<file path="src/rtl/ahb_burst_addr_gen_pkg.sv">
// Shared types and helpers for the AHB burst address generator.
// Consumers: ahb_burst_decode, ahb_burst_addr_gen.
package ahb_burst_pkg;

  typedef enum logic [2:0] {
    SINGLE = 3'd0,
    INCR   = 3'd1,
    WRAP4  = 3'd2,
    INCR4  = 3'd3,
    WRAP8  = 3'd4,
    INCR8  = 3'd5,
    WRAP16 = 3'd6,
    INCR16 = 3'd7
  } hburst_e;

  typedef enum logic [2:0] {
    SIZE_BYTE = 3'd0,
    SIZE_HALF = 3'd1,
    SIZE_WORD = 3'd2,
    SIZE_DW   = 3'd3,
    SIZE_4W   = 3'd4,
    SIZE_8W   = 3'd5,
    SIZE_16W  = 3'd6,
    SIZE_32W  = 3'd7
  } hsize_e;

  typedef enum logic {
    ST_IDLE  = 1'b0,
    ST_BURST = 1'b1
  } state_e;

  localparam int BOUNDARY_1KB = 10;

  // Zero means unbounded (plain INCR).
  function automatic logic [4:0] burst_beats(input hburst_e hb);
    logic [4:0] n;
    unique case (hb)
      SINGLE:         n = 5'd1;
      WRAP4, INCR4:   n = 5'd4;
      WRAP8, INCR8:   n = 5'd8;
      WRAP16, INCR16: n = 5'd16;
      default:        n = 5'd0;
    endcase
    return n;
  endfunction

  function automatic logic [7:0] burst_onehot(input hburst_e hb);
    return 8'd1 << hb;
  endfunction

endpackage

</file>
<file path="src/rtl/ahb_burst_addr_gen_decode.sv">
// HBURST decoder: beat count, wrap flag and one-hot behaviour.
// Purely combinational.
module ahb_burst_decode
  import ahb_burst_pkg::*;
(
  input  logic [2:0] hburst_i,
  output logic [4:0] beats_o,
  output logic       wrap_o,
  output logic [7:0] onehot_o
);

  hburst_e hb;

  assign hb = hburst_e'(hburst_i);

  always_comb begin
    beats_o  = burst_beats(hb);
    onehot_o = burst_onehot(hb);
    unique case (hb)
      WRAP4, WRAP8, WRAP16: wrap_o = 1'b1;
      default:              wrap_o = 1'b0;
    endcase
  end

endmodule

</file>
<file path="src/rtl/ahb_burst_addr_gen.sv">
// AHB burst address generator (INCR/WRAP beats, count, done/err).
// Define AHB_1KB_BOUNDARY_EN to enable the sticky 1 KB crossing flag.
module ahb_burst_addr_gen
  import ahb_burst_pkg::*;
#(
  parameter int ADDR_W = 32,
  parameter int DATA_W = 32
) (
  input  logic              HCLK,
  input  logic              HRESETn,
  input  logic              start,
  input  logic [ADDR_W-1:0] HADDR,
  input  logic [2:0]        HBURST,
  input  logic [2:0]        HSIZE,
  input  logic              advance,
  input  logic              stop,
  output logic [ADDR_W-1:0] addr_out,
  output logic [4:0]        beat_cnt,
  output logic              busy,
  output logic              last_beat,
  output logic              done,
  output logic              err,
  output logic [7:0]        SIGNAL_BEHAVIOR,
  output logic              bound_err
);

  localparam logic [2:0] MAX_SZ = 3'($clog2(DATA_W / 8));

  state_e            state_q;
  logic [ADDR_W-1:0] addr_q;
  logic [4:0]        cnt_q;
  logic [2:0]        hb_q;
  hsize_e            sz_q;
  logic              last_q;
  logic              done_q;
  logic              err_q;
  logic [7:0]        beh_q;

  logic [4:0]        dec_beats;
  logic              dec_wrap;
  logic [7:0]        dec_onehot;

  ahb_burst_decode u_dec (
    .hburst_i (hb_q),
    .beats_o  (dec_beats),
    .wrap_o   (dec_wrap),
    .onehot_o (dec_onehot)
  );

  logic [ADDR_W-1:0] amask;
  logic              size_ok;
  logic              align_ok;
  logic              accept;
  logic              reject;
  logic              step;
  logic              fin;

  assign amask    = (ADDR_W'(1) << HSIZE) - ADDR_W'(1);
  assign size_ok  = HSIZE <= MAX_SZ;
  assign align_ok = (HADDR & amask) == '0;

  assign accept = (state_q == ST_IDLE) && start
                && size_ok && align_ok;
  assign reject = (state_q == ST_IDLE) && start
                && !(size_ok && align_ok);
  assign step   = (state_q == ST_BURST) && !stop
                && advance && !last_q;
  assign fin    = (state_q == ST_BURST)
                && (stop || (advance && last_q));

  logic [ADDR_W-1:0] inc;
  logic [ADDR_W-1:0] wmask;
  logic [ADDR_W-1:0] stepped;
  logic [ADDR_W-1:0] addr_nxt;
  logic [4:0]        cnt_nxt;
  logic              last_nxt;

  assign inc     = ADDR_W'(1) << sz_q;
  assign wmask   = (ADDR_W'(dec_beats) << sz_q)
                 - ADDR_W'(1);
  assign stepped = addr_q + inc;

  // Wrap keeps the block base, only the offset rolls over.
  assign addr_nxt = dec_wrap
                  ? ((addr_q & ~wmask) | (stepped & wmask))
                  : stepped;

  assign cnt_nxt  = (cnt_q == 5'd31) ? cnt_q
                                     : cnt_q + 5'd1;
  assign last_nxt = (dec_beats != 5'd0)
                 && (cnt_nxt == dec_beats - 5'd1);

  always_ff @(posedge HCLK or negedge HRESETn) begin
    if (!HRESETn) begin
      state_q <= ST_IDLE;
      addr_q  <= '0;
      cnt_q   <= '0;
      hb_q    <= '0;
      sz_q    <= SIZE_BYTE;
      last_q  <= 1'b0;
      done_q  <= 1'b0;
      err_q   <= 1'b0;
      beh_q   <= '0;
    end else begin
      done_q <= fin;
      err_q  <= reject;
      unique case (state_q)
        ST_IDLE: begin
          if (accept) begin
            state_q <= ST_BURST;
            addr_q  <= HADDR;
            cnt_q   <= '0;
            hb_q    <= HBURST;
            sz_q    <= hsize_e'(HSIZE);
            last_q  <= HBURST == SINGLE;
            beh_q   <= burst_onehot(hburst_e'(HBURST));
          end
        end
        ST_BURST: begin
          if (fin) begin
            state_q <= ST_IDLE;
            last_q  <= 1'b0;
            beh_q   <= '0;
          end else begin
            beh_q <= dec_onehot;
            if (step) begin
              addr_q <= addr_nxt;
              cnt_q  <= cnt_nxt;
              last_q <= last_nxt;
            end
          end
        end
      endcase
    end
  end

`ifdef AHB_1KB_BOUNDARY_EN
  logic bound_q;
  logic cross;

  assign cross = !dec_wrap
    && (addr_nxt[ADDR_W-1:BOUNDARY_1KB]
        != addr_q[ADDR_W-1:BOUNDARY_1KB]);

  always_ff @(posedge HCLK or negedge HRESETn) begin
    if (!HRESETn) begin
      bound_q <= 1'b0;
    end else if (accept) begin
      bound_q <= 1'b0;
    end else if (step && cross) begin
      bound_q <= 1'b1;
    end
  end

  assign bound_err = bound_q;
`else
  assign bound_err = 1'b0;
`endif

  assign addr_out        = addr_q;
  assign beat_cnt        = cnt_q;
  assign busy            = state_q == ST_BURST;
  assign last_beat       = last_q;
  assign done            = done_q;
  assign err             = err_q;
  assign SIGNAL_BEHAVIOR = beh_q;

endmodule

</file>
<file path="config.mk">
export PLATFORM = ihp-sg13g2
export DESIGN_NAME = ahb_burst_addr_gen
export DESIGN_NICKNAME = d
export VERILOG_FILES = /design/src/rtl/ahb_burst_addr_gen_pkg.sv /design/src/rtl/ahb_burst_addr_gen_decode.sv /design/src/rtl/ahb_burst_addr_gen.sv
export SDC_FILE = /design/constraint.sdc
export NUM_CORES = 1
export LEC_CHECK = 0
export BUFFER_PORTS_ARGS = -buffer_cell sg13g2_buf_2
export CORE_MARGIN = 22
export CORE_UTILIZATION = 62
export CTS_CLUSTER_DIAMETER = 120
export DETAILED_ROUTE_END_ITERATION = 16
export PLACE_DENSITY_LB_ADDON = 0.2
export SLEW_MARGIN = 20
export SYNTH_ARGS = -nofsm -noshare
export SYNTH_HDL_FRONTEND = slang
export SYNTH_HIERARCHICAL = 1
export SYNTH_SLANG_ARGS = --single-unit
export TNS_END_PERCENT = 50
</file>
<file path="constraint.sdc">
create_clock -name HCLK -period 5.45 [get_ports HCLK]
set_input_delay 0.545 -clock HCLK [delete_from_list [all_inputs] [get_ports HCLK]]
set_output_delay 0.545 -clock HCLK [all_outputs]
set_load 0.01 [all_outputs]
</file>
<file path="ihp-sg13g2_excerpts/config.mk">
# Some lines of ihp-sg13g2/config.mk
# A value set with ?= is a default, which the design's own settings replace.
export DONT_USE_CELLS += \
sg13g2_lgcp_1 \
sg13g2_sighold \
sg13g2_slgcp_1 \
sg13g2_dfrbp_2
export IO_PLACER_V ?= Metal2
export IO_PLACER_H ?= Metal3
export MIN_ROUTING_LAYER    ?= Metal2
export MAX_ROUTING_LAYER    ?= Metal5
</file>
<file path="ihp-sg13g2_excerpts/tech.lef">
# Some lines of ihp-sg13g2/lef/sg13g2_tech.lef
LAYER Metal2
  TYPE ROUTING ;
  DIRECTION VERTICAL ;
  PITCH 0.48 ;
  WIDTH 0.20 ;
END Metal2
LAYER Metal3
  TYPE ROUTING ;
  DIRECTION HORIZONTAL ;
  PITCH 0.42 ;
  WIDTH 0.20 ;
END Metal3
LAYER Metal4
  TYPE ROUTING ;
  DIRECTION VERTICAL ;
  PITCH 0.48 ;
  WIDTH 0.20 ;
END Metal4
LAYER Metal5
  TYPE ROUTING ;
  DIRECTION HORIZONTAL ;
  PITCH 0.42 ;
  WIDTH 0.20 ;
END Metal5
# Some lines of ihp-sg13g2/lef/sg13g2_stdcell.lef
SITE CoreSite
  CLASS CORE ;
  SIZE 0.48 BY 3.78 ;
END CoreSite
</file>
<file path="ihp-sg13g2_excerpts/setRC.tcl">
# Some lines of ihp-sg13g2/setRC.tcl
# kohm/um and pF/um, for estimates until the routed wires are extracted.
set_layer_rc -layer Metal2 -resistance 2.53519E-03 -capacitance 1.69121E-04
set_layer_rc -layer Metal3 -resistance 1.54329E-03 -capacitance 1.82832E-04
set_layer_rc -layer Metal4 -resistance 6.31424E-04 -capacitance 1.66454E-04
set_layer_rc -layer Metal5 -resistance 6.84051E-04 -capacitance 8.57431E-05
set_wire_rc -signal -resistance 2.07259E-03 -capacitance 1.73072E-04
set_wire_rc -clock -resistance 2.48603E-03 -capacitance 1.44812E-04
</file>
<file path="ihp-sg13g2_excerpts/cells.lib">
/* Excerpt of the cell library that the flow read, with its values unchanged. It holds, for a
   selection of cell families, the type with the most total area after synthesis of the first run.
   Some cells of the worst setup path after layout of the first run are included. Some of that
   path's arcs have their delay table, with only the index points near the path's slews and loads.
   The other tables are samples, cut to their first index points. Other cells, attributes and tables
   are omitted. */
/* ihp-sg13g2/lib/sg13g2_stdcell_typ_1p20V_25C.lib */
library (sg13g2_stdcell_typ_1p20V_25C) {
  delay_model : table_lookup;
  capacitive_load_unit (1,pf);
  leakage_power_unit : "1pW";
  time_unit : "1ns";
  voltage_unit : "1V";
  input_threshold_pct_fall : 50;
  input_threshold_pct_rise : 50;
  nom_temperature : 25;
  nom_voltage : 1.2;
  output_threshold_pct_fall : 50;
  output_threshold_pct_rise : 50;
  slew_lower_threshold_pct_fall : 20;
  slew_lower_threshold_pct_rise : 20;
  slew_upper_threshold_pct_fall : 80;
  slew_upper_threshold_pct_rise : 80;
  operating_conditions (sg13g2_stdcell_typ_1p20V_25C) {
    process : 1;
    temperature : 25;
    voltage : 1.2;
  }
  lu_table_template (TIMING_DELAY_7x7ds1) {
    variable_1 : input_net_transition;
    variable_2 : total_output_net_capacitance;
  }
  power_lut_template (passive_POWER_7x1ds1) {
    variable_1 : input_transition_time;
  }
  cell (sg13g2_a21oi_1) {
    area : 9.072;
    cell_leakage_power : 114.477;
    pin (Y) {
      direction : "output";
      function : "!((A1*A2)+B1)";
    }
    pin (A1) {
      direction : "input";
      capacitance : 0.00301392;
    }
    pin (A2) {
      direction : "input";
      capacitance : 0.00304949;
    }
    pin (B1) {
      direction : "input";
      capacitance : 0.00287829;
    }
  }
  cell (sg13g2_a21oi_2) {
    area : 14.5152;
    pin (Y) {
      direction : "output";
      function : "!((A1*A2)+B1)";
      timing () {
        related_pin : "A1";
        timing_sense : negative_unate;
        timing_type : combinational;
        cell_rise (TIMING_DELAY_7x7ds1) {
          index_1 ("0.0186, 0.0966");
          index_2 ("0.001, 0.0468");
          values ( \
            "0.0426892, 0.17852", \
            "0.0672979, 0.210893" \
          );
        }
      }
    }
    pin (A1) {
      direction : "input";
      capacitance : 0.00581304;
    }
    pin (A2) {
      direction : "input";
      capacitance : 0.00608028;
    }
    pin (B1) {
      direction : "input";
      capacitance : 0.00564011;
    }
  }
  cell (sg13g2_buf_1) {
    area : 7.2576;
    pin (X) {
      direction : "output";
      function : "A";
      timing () {
        related_pin : "A";
        timing_sense : positive_unate;
        timing_type : combinational;
        cell_fall (TIMING_DELAY_7x7ds1) {
          index_1 ("0.0186, 0.0966, 0.174");
          index_2 ("0.0234, 0.039");
          values ( \
            "0.107891, 0.142774", \
            "0.142136, 0.177085", \
            "0.163464, 0.198522" \
          );
        }
      }
    }
    pin (A) {
      direction : "input";
      capacitance : 0.00226339;
    }
  }
  cell (sg13g2_dfrbpq_1) {
    area : 48.9888;
    cell_leakage_power : 510.516;
    pin (Q) {
      direction : "output";
      function : "IQ";
      timing () {
        related_pin : "CLK";
        timing_sense : non_unate;
        timing_type : rising_edge;
        cell_rise (TIMING_DELAY_7x7ds1) {
          index_1 ("0.0186, 0.0966, 0.174");
          index_2 ("0.001, 0.0234, 0.039");
          values ( \
            "0.156312, 0.221556, 0.264872", \
            "0.193883, 0.259702, 0.303134", \
            "0.219552, 0.28525, 0.328671" \
          );
        }
      }
    }
    pin (CLK) {
      direction : "input";
      capacitance : 0.00276968;
      internal_power () {
        rise_power (passive_POWER_7x1ds1) {
          index_1 ("0.0186, 0.0966, 0.174");
          values ( \
            "0.0110468, 0.0106605, 0.0106869" \
          );
        }
      }
    }
    pin (D) {
      direction : "input";
      capacitance : 0.00141962;
    }
    pin (RESET_B) {
      direction : "input";
      capacitance : 0.00508666;
    }
    ff (IQ,IQN) {
      clear : "RESET_B'";
      clocked_on : "CLK";
      next_state : "D";
    }
  }
  cell (sg13g2_mux2_1) {
    area : 18.144;
    cell_leakage_power : 246.339;
    pin (X) {
      direction : "output";
      function : "(!S*A0)+(S*A1)";
      timing () {
        related_pin : "A0";
        timing_sense : positive_unate;
        timing_type : combinational;
        cell_fall (TIMING_DELAY_7x7ds1) {
          index_1 ("0.0186, 0.0966, 0.174");
          index_2 ("0.001, 0.0234");
          values ( \
            "0.0971854, 0.171616", \
            "0.128783, 0.204304", \
            "0.152721, 0.23051" \
          );
        }
      }
    }
    pin (A0) {
      direction : "input";
      capacitance : 0.00278055;
    }
    pin (A1) {
      direction : "input";
      capacitance : 0.00288461;
    }
    pin (S) {
      direction : "input";
      capacitance : 0.00505031;
    }
  }
  cell (sg13g2_nand2_1) {
    area : 7.2576;
    cell_leakage_power : 81.2456;
    pin (Y) {
      direction : "output";
      function : "!(A*B)";
    }
    pin (A) {
      direction : "input";
      capacitance : 0.00288593;
    }
    pin (B) {
      direction : "input";
      capacitance : 0.00297812;
    }
  }
  cell (sg13g2_o21ai_1) {
    area : 9.072;
    cell_leakage_power : 126.64;
    pin (Y) {
      direction : "output";
      function : "!((A1+A2)*B1)";
    }
    pin (A1) {
      direction : "input";
      capacitance : 0.00337155;
    }
    pin (A2) {
      direction : "input";
      capacitance : 0.0033406;
    }
    pin (B1) {
      direction : "input";
      capacitance : 0.00320963;
    }
  }
}
</file>
* Use of the excerpt's cells after synthesis of the first run *
cells by type
  cell type         number  area of all instances (sq um)
  dfrbpq_1          55      2694.4
  o21ai_1           68      616.9
  a21oi_1           51      462.7
  mux2_1            25      453.6
  nand2_1           53      384.7
  buf_1             39      283.0
  a21oi_2           2       29.0
  other types (28)  314     3101.9
  all cells         607     8026.2

* Cell delays on the worst setup path of the routed design of the first run *
With extracted wires. A load is pins plus wire; the timer also models wire resistance, so a delay can differ from the table's value at that load.

launch
  kind = register -> register
  clock arrival at the launching flip-flop = 0.2407 ns

arc by arc
  cell type  timing arc  transitions  input wire delay (ns)  input transition (ns)  fanout  output load (pF)  arc delay (ns)  arrival at the output (ns)
  dfrbpq_1   CLK->Q      rise->rise   0.0000                 0.0580                 6       0.0268            0.2502          0.4910
  nor3_1     B->Y        rise->fall   0.0002                 0.1145                 2       0.0078            0.0811          0.5722
  buf_1      A->X        fall->fall   0.0000                 0.0534                 8       0.0330            0.1443          0.7165
  buf_1      A->X        fall->fall   0.0006                 0.1078                 5       0.0270            0.1531          0.8702
  mux2_1     A1->X       fall->fall   0.0003                 0.0901                 3       0.0143            0.1708          1.0412
  a22oi_1    A2->Y       fall->rise   0.0002                 0.0681                 1       0.0046            0.1021          1.1435
  o21ai_1    B1->Y       rise->fall   0.0000                 0.0854                 5       0.0212            0.1480          1.2915
  or4_1      C->X        fall->fall   0.0002                 0.1424                 1       0.0121            0.2478          1.5395
  a21oi_2    A1->Y       fall->rise   0.0002                 0.0708                 5       0.0216            0.1226          1.6623
  buf_1      A->X        rise->rise   0.0004                 0.1227                 6       0.0247            0.1598          1.8225
  buf_1      A->X        rise->rise   0.0004                 0.1071                 7       0.0287            0.1670          1.9898
  nand3_1    C->Y        rise->fall   0.0002                 0.1232                 1       0.0066            0.1250          2.1149
  mux2_1     A0->X       fall->fall   0.0001                 0.0925                 1       0.0044            0.1388          2.2538
  a221oi_1   A2->Y       fall->rise   0.0000                 0.0398                 1       0.0018            0.1340          2.3878

at the end point
  data arrival time = 2.3878 ns
  required time = 5.5571 ns
  slack = 3.1693 ns

==> results of run 1 <==
## worst max-delay path: stages (launching register included)
cell and delay (ps):
dfrbpq_1 250, nor3_1 80, buf_1 140, buf_1 150, mux2_1 170, a22oi_1 100
o21ai_1 150, or4_1 250, a21oi_2 120, buf_1 160, buf_1 170, nand3_1 120
mux2_1 140, a221oi_1 130
## worst paths after layout
path	start	endpoint	slack (ps)	cells past startpoint
max	hb_q[1]$_DFFE_PN0P_	addr_out[14]$_DFFE_PN0P_	3170	13
min	SIGNAL_BEHAVIOR[5]$_DFFE_PN0P_	SIGNAL_BEHAVIOR[5]$_DFFE_PN0P_	280	2
max reg2reg	hb_q[1]$_DFFE_PN0P_	addr_out[14]$_DFFE_PN0P_	3170	13
min reg2reg	SIGNAL_BEHAVIOR[5]$_DFFE_PN0P_	SIGNAL_BEHAVIOR[5]$_DFFE_PN0P_	280	2
max in group asynchronous	HRESETn	SIGNAL_BEHAVIOR[6]$_DFFE_PN0P_	4220	4
min in group asynchronous	HRESETn	addr_out[28]$_DFFE_PN0P_	510	1
## cells in the final DEF (no fill, tap or decap), types with 15 or more instances in the layout
| cell | Yosys | layout |
|---|---|---|
| buf_2 | 5 | 91 |
| o21ai_1 | 68 | 68 |
| buf_1 | 39 | 63 |
| dfrbpq_1 | 55 | 55 |
| nand2_1 | 53 | 53 |
| a21oi_1 | 51 | 51 |
| nor2_1 | 46 | 46 |
| inv_1 | 37 | 38 |
| and2_1 | 35 | 35 |
| nand2b_1 | 30 | 30 |
| mux2_1 | 25 | 25 |
| nand3_1 | 23 | 23 |
| a22oi_1 | 18 | 18 |
| nor2b_1 | 15 | 15 |
## per-layer routing
metal	vias up	wire [µm]	global-route usage, %
Metal1	2356	-	-
Metal2	2263	9220	27.0
Metal3	260	8660	16.1
Metal4	10	1330	0.697
Metal5	-	60	0
## cell usage after synthesis
master	number	area [µm²]
nand2b_1	30	272
a21oi_1	51	463
nand3b_1	3	38.1
buf_16	1	45.4
and2_2	1	10.9
and3_1	9	114
nor3_2	2	32.7
mux2_1	25	454
xnor2_1	5	72.6
a221oi_1	14	203
nand4_1	14	152
buf_8	6	142
nor2b_1	15	136
or4_1	2	29.0
and4_2	1	16.3
and2_1	35	318
nor3_1	10	90.7
a21oi_2	2	29.0
tielo	2	14.5
o21ai_1	68	617
and4_1	7	102
buf_4	3	43.5
a22oi_1	18	195
xor2_1	2	29.0
nand3_1	23	209
buf_1	39	283
nor2_1	46	334
nor4_1	8	87.1
inv_1	37	201
buf_2	5	45.4
a21o_1	7	88.9
dfrbpq_1	55	2690
nand2_1	53	385
nor2b_2	2	25.4
or2_1	6	54.4
## power breakdown
part | internal, mW | switching (mW)
Clock | 0.0617 | 0.0908
Combinational | 0.258 | 0.318
Sequential | 0.704 | 0.0990
## flip-flops by register name, summed over array words and instances (netlist names)
signal / flops
addr_out: 32
SIGNAL_BEHAVIOR: 8
beat_cnt: 5
hb_q: 3
sz_q: 3
busy: 1
done: 1
err: 1
last_beat: 1
## kinds of logic after synthesis
group / after synthesis
AO/OA/AOI/OAI: 160
XOR/XNOR: 7
buffers and inverters: 91
flip-flops: 55
multiplexers: 25
other: 2
AND/OR/NAND/NOR: 267
## metrics by stage
step	instance area, µm²	utilization (%)
2_1_floorplan	8030	-
3_3_place_gp	8750	70.5
3_5_place_dp	8750	70.5
4_1_cts	8890	71.6
5_1_grt	8890	71.6
6_report	8890	71.6
## cell type report
cell class	count	area (µm²)
clock buffers	9	131
clock inverters	1	5.44
fillers	647	3530
inverters	37	201
multi-input cells	459	4560
flip-flops and latches	55	2690
tie cells	2	14.5
repair buffers	154	1280
==> results.md, run 1 <==
- Setup CP Type: register to register
- Type of the most critical hold path: register to register
- Yosys reg bits: 55
- Largest family of logic cells by synthesized area: simple AND/OR/NAND/NOR gates
- Setup Fix Bufs, Post-CTS: 0
- Rows: 29
- WHS: between 200 and 300 ps
- Total GRT Usage: a little over a tenth
- Antenna violations before repair: 0
- Slew HR: 85.2%
- Static leakage: between 200 and 300 nW
- Vias in the first global route: 4,712
- Bufs on Longest Clock Path: 2
- Worst EP arrival: 2390 ps
- Via count: a little under 5,000
- Area Growth Syn to Fin: 10.7%
- Die height: 158 µm
- Post-synth cell types: 35
- Layout Cells excl Fill: just over 700
- CTS sink count: 55
- VDD IR-drop max: 2.71 mV
- RSZ-0062 raised after global routing: no
- Ys Warns: 4
- Final setup violation count: 0
- Chip Width: roughly 160 µm
- Xor/xnor cell area share of the yosys netlist: roughly 1.3%
- Net Count, Synth: 650
- Worst-path clk slew: approximately 60 ps
- Max Cap Violations: 0
- Largest net degree at the start of global routing: 15
- Routability cong.: 0.541
- Tmin final: ~2300 ps
- F_max: 438 MHz
- Simple-Gate Fraction of Synth Area: 30.0%
- Setup TNS: 0 ps
- Hold buffers post-CTS: 0
- Max-fanout violation count: 0
- First-pass GRT wire length: around 30,000 µm
- Initial Util: 64.6%
- Worst Path Max Fanout: 8
- GRT Residual Overflow: 0
- Tapcells inserted: 0
- Port Buffers: between 90 and 100
- Total chip power: between 1.5 and 2 mW
- Cells after Synth: 607
- Clock Skew: between 9 and 10 ps
- Mean area per synthesized cell: 13.2 µm²
- Final-report hold violation count: 0
- Area of the mapped netlist: about 8000 µm²
- Register area share after synthesis: between 30% and 40%
- Routed wire length: just under 20,000 µm
- Setup WS post-layout: roughly 3200 ps
- Worst skew pair latency: 240 ps
- Nets: about 760
- Outcome: completed
- Dpl hpwl: ~15,000 µm
- Final Cycle Share: 41.8%
- First-iteration detailed-routing DRC count: 441
- Die area: 24,900 µm²
- WP data required: about 5600 ps
- Ant diodes: 0
- Residual DRC count: 0
- Mux contribution to synthesized area: around 5.7%
- CP startpoint kind: register
- Num CTS Buffers: 9
- Cell Pwr Density: approximately 170 nW/µm²
- DP Cell Count: about 710
- H-Tree Level Count: 3
- Clock root buffer: buf_4
- Floorplan core area: ~12,000 µm²
- Avg Vias per Cell: between 6 and 7
- Antenna-violating nets left: 0
- Routed length per instance: ~27 µm
- DRT Pass-1 Iters: 5
- Ports: 93
- CTS tree: built
- Final Max Slew Viols: 0
- Compound-cell area share of the yosys netlist: roughly 20%
- Pre-CTS WS: approximately 3200 ps
- Critical path endpoint category: register
- Tightest Pin Transition: between 300 and 400 ps
- Share of post-route cells with drive strength above 1: around 15%
- CTS resizes: 0
(Power assumes the default switching activity.)
==> run 2: changes to the inputs <==
--- a/config.mk
+++ b/config.mk
@@ -7,7 +7,7 @@
 export LEC_CHECK = 0
 export BUFFER_PORTS_ARGS = -buffer_cell sg13g2_buf_2
 export CORE_MARGIN = 22
-export CORE_UTILIZATION = 62
+export CORE_UTILIZATION = 58
 export CTS_CLUSTER_DIAMETER = 120
 export DETAILED_ROUTE_END_ITERATION = 16
 export PLACE_DENSITY_LB_ADDON = 0.2
==> constraint.sdc (replaced) <==
create_clock -name HCLK -period 2.2 [get_ports HCLK]
set_input_delay 0.22 -clock HCLK [delete_from_list [all_inputs] [get_ports HCLK]]
set_output_delay 0.22 -clock HCLK [all_outputs]
set_load 0.01 [all_outputs]
==> run 2 against run 1 <==
Compared with the run above: setup slack worse by 3000 ps; via count down 2.4%; clock skew up 8.0 ps; sequential cell count unchanged; routed wire length down 1.7%; first-iteration DRC count down 31%; largest cell class unchanged; critical path depth unchanged; register-to-register slack worse by 3000 ps; clock power rose to 2.5 times the previous value; cell count up 1.4%.
==> results.md, run 2 (synthesis results as in run 1) <==
- Dpl hpwl: 15,000 µm (-2.2%)
- Via count: 4,774 (-2.4%)
- Clock Skew: 17.5 ps (+8.01 ps)
- Worst-path clk slew: 60 ps (about the same)
- Max reg flops: 32 (unchanged)
- Ant diodes: 0 (unchanged)
- Avg Vias per Cell: 6.57 (-3.7%)
- Commonest non-fill, non-tap cell in the layout: buf_2
- RSZ-0062 raised after global routing: yes
- Metal3 routed WL: 8630 µm (-0.39%)
- DRT Pass-1 Iters: 5 (unchanged)
- Share of post-route cells with drive strength above 1: 15.7% (+0.62 points)
- CTS tree: built
- Final Max Slew Viols: 0 (unchanged)
- Final-report hold violation count: 0 (unchanged)
- First-pass GRT wire length: 29,800 µm (-1.8%)
- H-Tree Level Count: 3 (unchanged)
- Fillers: 735 (+14%)
- Hold Startpoint: HADDR[1]
- Port Buffers: 91 (unchanged)
- Vias in the first global route: 4,731 (+0.40%)
- Crit path top cell by count: buf_1
- Clock root buffer: buf_4
- Die height: 162 µm (+2.4%)
- Routability cong.: 0.559 (+3.2%)
- Routed length per instance: 26.1 µm (-3.0%)
- Worst skew pair latency: 250 ps (about the same)
- Layout Utilization: 67.6% (-4.0 points)
- Slowest cell on crit path: dfrbpq_1
- Tapcells inserted: 0 (unchanged)
- Pre-CTS WS: 138 ps (-3040 ps)
- CP startpoint kind: register
- Comb power frac: 37.4% (-0.2 points)
- Area Growth Syn to Fin: 11.9%
- Slew HR: 88.2% (+3.0 points)
- Int Pwr: 2.54 mW (+150%)
- Floorplan core area: 13,300 µm² (+7.0%)
- Num CTS Buffers: 9 (unchanged)
- Worst R2R Start: sz_q[2]$_DFFE_PN0P_
- Critical path's largest stage delay: 240 ps (about the same)
- Max Cap Violations: 0 (unchanged)
- Final setup violation count: 0 (unchanged)
- WHS: 140 ps (-145 ps)
- WP data required: 2320 ps (-3240 ps)
- Critical path endpoint category: register
- Clk pwr share: 10.2% (+0.2 points)
- Routed wire length: 18,900 µm (-1.7%)
- Flop-to-flop setup slack: 150 ps (-3020 ps)
- Ports: 93 (unchanged)
- WHS Endpoint: addr_out[1]$_DFFE_PN0P_
- Worst hold path depth: 3 (+1)
- Max-fanout violation count: 0 (unchanged)
- Cell Pwr Density: 422 nW/µm² (+140%)
- Chip Width: 162 µm (+2.4%)
- First-iteration detailed-routing DRC count: 305 (-31%)
- CP Cell Sequence: buf_1 -> buf_1 -> nand3b_1 -> a221oi_1 -> a221oi_1 -> nand3b_1 -> a21oi_2 -> buf_2 -> buf_1 -> buf_2 -> and3_1 -> o21ai_1 -> a21oi_1
- Commonest non-fill, non-tap cells in the layout: 96 x buf_2, 68 x o21ai_1, 68 x buf_1
- Setup WS post-layout: 151 ps (-3020 ps)
- Die area: 26,100 µm² (+4.9%)
- Nets: 771 (+1.3%)
- F_max: 488 MHz (+11%)
- VDD IR-drop max: 9.03 mV (+230%)
- Largest net degree at the start of global routing: 15 (unchanged)
- Layout Cells excl Fill: 727 (+1.4%)
- Total GRT Usage: 9.68% (-0.92 points)
- Outcome: completed
- Hold buffers post-CTS: 0 (unchanged)
- Rows: 30 (+3.4%)
- GRT Residual Overflow: 0 (unchanged)
- Metal2 wire length: 9330 µm (+1.1%)
- Setup CP Type: register to register
- Static leakage: 303 nW (+18%)
- DP Cell Count: 715 (+1.1%)
- Metal4 wire len: 980 µm (-26%)
- Tightest Pin Transition: 296 ps (-74.6 ps)
- Bufs on Longest Clock Path: 2 (unchanged)
- Antenna violations before repair: 0 (unchanged)
- Worst R2R End: addr_out[17]$_DFFE_PN0P_
- Final Cycle Share: 93.2% (+51 points)
- Psw: 1.24 mW (+150%)
- Power share of the sequential group: 52.4% (about the same)
- Worst EP arrival: 2170 ps (-220 ps)
- Type of the most critical hold path: input pin to register
- CTS sink count: 55 (unchanged)
- Antenna-violating nets left: 0 (unchanged)
- Tmin final: 2050 ps (-231 ps)
- Residual DRC count: 0 (unchanged)
- Reg2Reg Depth: 13 (unchanged)
- Switching share of power: 32.8% (-0.32 points)
- Worst Path Max Fanout: 8 (unchanged)
- Initial Util: 60.4% (-4.2 points)
- Setup TNS: 0 ps (unchanged)
run 2: final cells by class:
class / instances / area, µm² / area share [%]
multi-input cells: 459 / 4570 / 50.9
flip-flops and latches: 55 / 2690 / 30.0
repair buffers: 164 / 1360 / 15.2
inverters: 37 / 201 / 2.24
clock buffers: 9 / 131 / 1.45
tie cells: 2 / 14.5 / 0.162
clock inverters: 1 / 5.44 / 0.0606
run 2: per-stage QoR:
| step | cell area, µm² | power, mW |
|---|---|---|
| after global routing | 8980 | 4.00 |
| final | 8980 | 3.79 |
| after floorplan | 8030 | 2.92 |
| after CTS | 8950 | 3.78 |
| after detailed placement | 8810 | 3.40 |
| after global placement | 8810 | 3.34 |
run 2: worst max-delay path: cells and delay by family (launching register included):
family                 cells  cell delay, ps
flip-flops                 1             240
AO/OA/AOI/OAI              5             600
AND/OR/NAND/NOR            3             410
buffers and inverters      5             650
run 2: routing by layer:
| metal | up-vias | global-route usage [%] | part of all wire, % |
|---|---|---|---|
| Metal5 | - | 0 | 0.063 |
| Metal3 | 217 | 15.5 | 46 |
| Metal2 | 2176 | 24.1 | 49 |
| Metal1 | 2379 | - | - |
| Metal4 | 2 | 0.123 | 5.2 |
run 2: worst max path at each step:
stage | from | end | slack [ps] | depth (start not counted)
2_1_floorplan | addr_out[13]$_DFFE_PN0P_ | addr_out[31]$_DFFE_PN0P_ | 410 | 12
3_3_place_gp | sz_q[1]$_DFFE_PN0P_ | addr_out[17]$_DFFE_PN0P_ | 290 | 11
3_5_place_dp | sz_q[1]$_DFFE_PN0P_ | addr_out[20]$_DFFE_PN0P_ | 140 | 12
4_1_cts | hb_q[1]$_DFFE_PN0P_ | addr_out[16]$_DFFE_PN0P_ | 130 | 13
5_1_grt | sz_q[0]$_DFFE_PN0P_ | addr_out[20]$_DFFE_PN0P_ | -20 | 12
6_report | sz_q[2]$_DFFE_PN0P_ | addr_out[17]$_DFFE_PN0P_ | 150 | 13
run 2: power by group through the flow:
| stage | Clock, mW | Combinational (mW) | Sequential [mW] |
|---|---|---|---|
| 2_1_floorplan | 0 | 0.941 | 1.98 |
| 3_3_place_gp | 0 | 1.36 | 1.99 |
| 3_5_place_dp | 0 | 1.39 | 2.00 |
| 4_1_cts | 0.394 | 1.40 | 1.98 |
| 5_1_grt | 0.429 | 1.55 | 2.02 |
| 6_report | 0.388 | 1.42 | 1.98 |
run 2: timing repair:
action | CTS | global route
setup buffers | 0 | 2
gates resized for setup | 0 | 3
endpoints found under the setup margin | 0 | 6
==> run 3: changes to the inputs <==
--- a/config.mk
+++ b/config.mk
@@ -6,8 +6,10 @@
 export NUM_CORES = 1
 export LEC_CHECK = 0
 export BUFFER_PORTS_ARGS = -buffer_cell sg13g2_buf_2
+export CELL_PAD_IN_SITES_DETAIL_PLACEMENT = 0
+export CELL_PAD_IN_SITES_GLOBAL_PLACEMENT = 1
 export CORE_MARGIN = 22
-export CORE_UTILIZATION = 58
+export CORE_UTILIZATION = 44
 export CTS_CLUSTER_DIAMETER = 120
 export DETAILED_ROUTE_END_ITERATION = 16
 export PLACE_DENSITY_LB_ADDON = 0.2
==> run 3 against run 2 <==
Compared with the run above: total power is essentially flat; first-iteration DRC count grew 2.0%; clock skew shrank 6.9 ps; die area grew 23%; via count shrank 4.1%; core utilization shrank 17 points; maximum frequency grew 5.2%; cell count grew 0.55%; routed wire length grew 4.2%; sequential cell count is the same; combinational power is essentially flat.
==> results.md, run 3 (synthesis results as in run 1) <==
- CP endpoint: addr_out[16]$_DFFE_PN0P_
- Total GRT Usage: 8.31% (-1.4 points)
- Ant diodes: 0 (unchanged)
- Nets: 775 (+0.52%)
- Bufs on Longest Clock Path: 2 (unchanged)
- Antenna-violating nets left: 0 (unchanged)
- Cell Pwr Density: 421 nW/µm² (-0.16%)
- Worst skew pair latency: 240 ps (about the same)
- Via count: 4,580 (-4.1%)
- Tmin final: 1950 ps (-102 ps)
- Worst EP arrival: 2050 ps (-120 ps)
- Residual DRC count: 0 (unchanged)
- Worst setup startpoint: sz_q[1]$_DFFE_PN0P_
- DRT Pass-1 Iters: 4 (-1)
- Port Buffers: 91 (unchanged)
- Setup Fix Bufs, Post-CTS: 0 (unchanged)
- Worst R2R Start: sz_q[1]$_DFFE_PN0P_
- Pre-CTS WS: 302 ps (+164 ps)
- Largest net degree at the start of global routing: 15 (unchanged)
- VDD IR-drop max: 4.44 mV (-51%)
- Worst Path Max Fanout: 8 (unchanged)
- Die area: 32,100 µm² (+23%)
- Top sig layer: Metal4
- Dpl hpwl: 16,000 µm (+7.1%)
- Metal4 wire len: 848 µm (-13%)
- Antenna violations before repair: 0 (unchanged)
- H-Tree Level Count: 3 (unchanged)
- Routed wire length: 19,700 µm (+4.2%)
- Clock root buffer: buf_4
- Die height: 179 µm (+11%)
- Clock Skew: 10.6 ps (-6.92 ps)
- CP startpoint kind: register
- Vias in the first global route: 4,712 (-0.40%)
- Design area: 9000 µm² (+0.18%)
- Commonest non-fill, non-tap cells in the layout: 95 x buf_2, 73 x buf_1, 68 x o21ai_1
- Final-report hold violation count: 0 (unchanged)
- Metal2 wire length: 9850 µm (+5.6%)
- Area Growth Syn to Fin: 12.1%
- Num CTS Buffers: 9 (unchanged)
- Final setup violation count: 0 (unchanged)
- Floorplan core area: 17,800 µm² (+34%)
- Routability cong.: 0.534 (-4.5%)
- Hold buffers post-CTS: 0 (unchanged)
- Setup WS post-layout: 253 ps (+102 ps)
- Worst R2R End: addr_out[16]$_DFFE_PN0P_
- Routed length per instance: 27.0 µm (+3.6%)
- Tightest Pin Transition: 330 ps (+34.6 ps)
- F_max: 514 MHz (+5.2%)
- Max-fanout violation count: 0 (unchanged)
- Ports: 93 (unchanged)
- First-iteration detailed-routing DRC count: 311 (+2.0%)
- Final Max Slew Viols: 0 (unchanged)
- Commonest non-fill, non-tap cell in the layout: buf_2
- Flop-to-flop setup slack: 250 ps (+100 ps)
- CTS sink count: 55 (unchanged)
- Critical path endpoint category: register
- Type of the most critical hold path: input pin to register
- GRT Residual Overflow: 0 (unchanged)
- Tapcells inserted: 0 (unchanged)
- First-pass GRT wire length: 30,700 µm (+3.0%)
- WP data required: 2300 ps (-20 ps)
- CTS resizes: 0 (unchanged)
- RSZ-0062 raised after global routing: no
- Worst-path clk slew: 60 ps (about the same)
- Chip Width: 179 µm (+11%)
- CTS tree: built
- Avg Vias per Cell: 6.27 (-4.6%)
- Metal3 routed WL: 9040 µm (+4.8%)
- Final Cycle Share: 88.5% (-4.6 points)
- Total chip power: 3.79 mW (about the same)
- Reg2Reg Depth: 11 (-2)
- Slew HR: 86.8% (-1.4 points)
- Setup CP Type: register to register
- Rows: 35 (+17%)
- Initial Util: 45.0% (-15 points)
- Max reg flops: 32 (unchanged)
- Share of post-route cells with drive strength above 1: 15.3% (-0.36 points)
- Outcome: completed
- Setup TNS: 0 ps (unchanged)
- Placed cell areas: 8860 µm² (+0.51%)
- Static leakage: 581 nW (+92%)
- Max Cap Violations: 0 (unchanged)
[run 3: changes by cell type in the layout (fill, tap and decap cells not counted), sizes merged]
cell  previous run  this run
buf            173       177
[run 3: final cells by class]
class                      count  area [µm²]
clock buffer                   9         131
multi-input combinational    459        4560
timing repair buffer         168        1390
inverter                      37         201
tie                            2        14.5
sequential                    55        2690
clock inverter                 1        5.44
fill                        1126        8850
[run 3: metal layers]
layer / vias to the layer above / track usage, %
Metal2: 2075 / 20.1
Metal4: 0 / 0.404
Metal3: 117 / 13.5
Metal1: 2388 / -
Metal5: - / 0
[run 3: worst max-delay path, cell delays in order (launching register included)]
cell	delay (ps)
dfrbpq_1	250
buf_1	150
o21ai_1	110
a221oi_1	230
a221oi_1	120
nand3b_1	180
a21oi_2	190
buf_2	160
buf_1	130
and2_1	120
o21ai_1	60
a221oi_1	110
[run 3: how the worst min path moves through the flow]
stage | startpoint | to | slack [ps] | cells after the start
final | stop | done$_DFF_PN0_ | 150 | 3
after global routing | HADDR[31] | addr_out[31]$_DFFE_PN0P_ | 130 | 3
after CTS | HADDR[16] | addr_out[16]$_DFFE_PN0P_ | 140 | 3
after detailed placement | SIGNAL_BEHAVIOR[3]$_DFFE_PN0P_ | SIGNAL_BEHAVIOR[3]$_DFFE_PN0P_ | 280 | 2
after global placement | SIGNAL_BEHAVIOR[6]$_DFFE_PN0P_ | SIGNAL_BEHAVIOR[6]$_DFFE_PN0P_ | 270 | 2
after floorplan | SIGNAL_BEHAVIOR[0]$_DFFE_PN0P_ | SIGNAL_BEHAVIOR[0]$_DFFE_PN0P_ | 290 | 2
[run 3: where the power goes]
part           switching (mW)  internal (mW)
Sequential              0.225           1.74
Clock                   0.231          0.153
Combinational           0.784          0.652
Total                    1.24           2.55
[run 3: metrics by stage]
step	hold slack [ps]	std cells	util, %
after floorplan	287	607	-
after CTS	141	731	50.4
after global routing	128	731	50.4
after detailed placement	275	721	49.6
final	149	731	50.4
after global placement	273	721	49.6
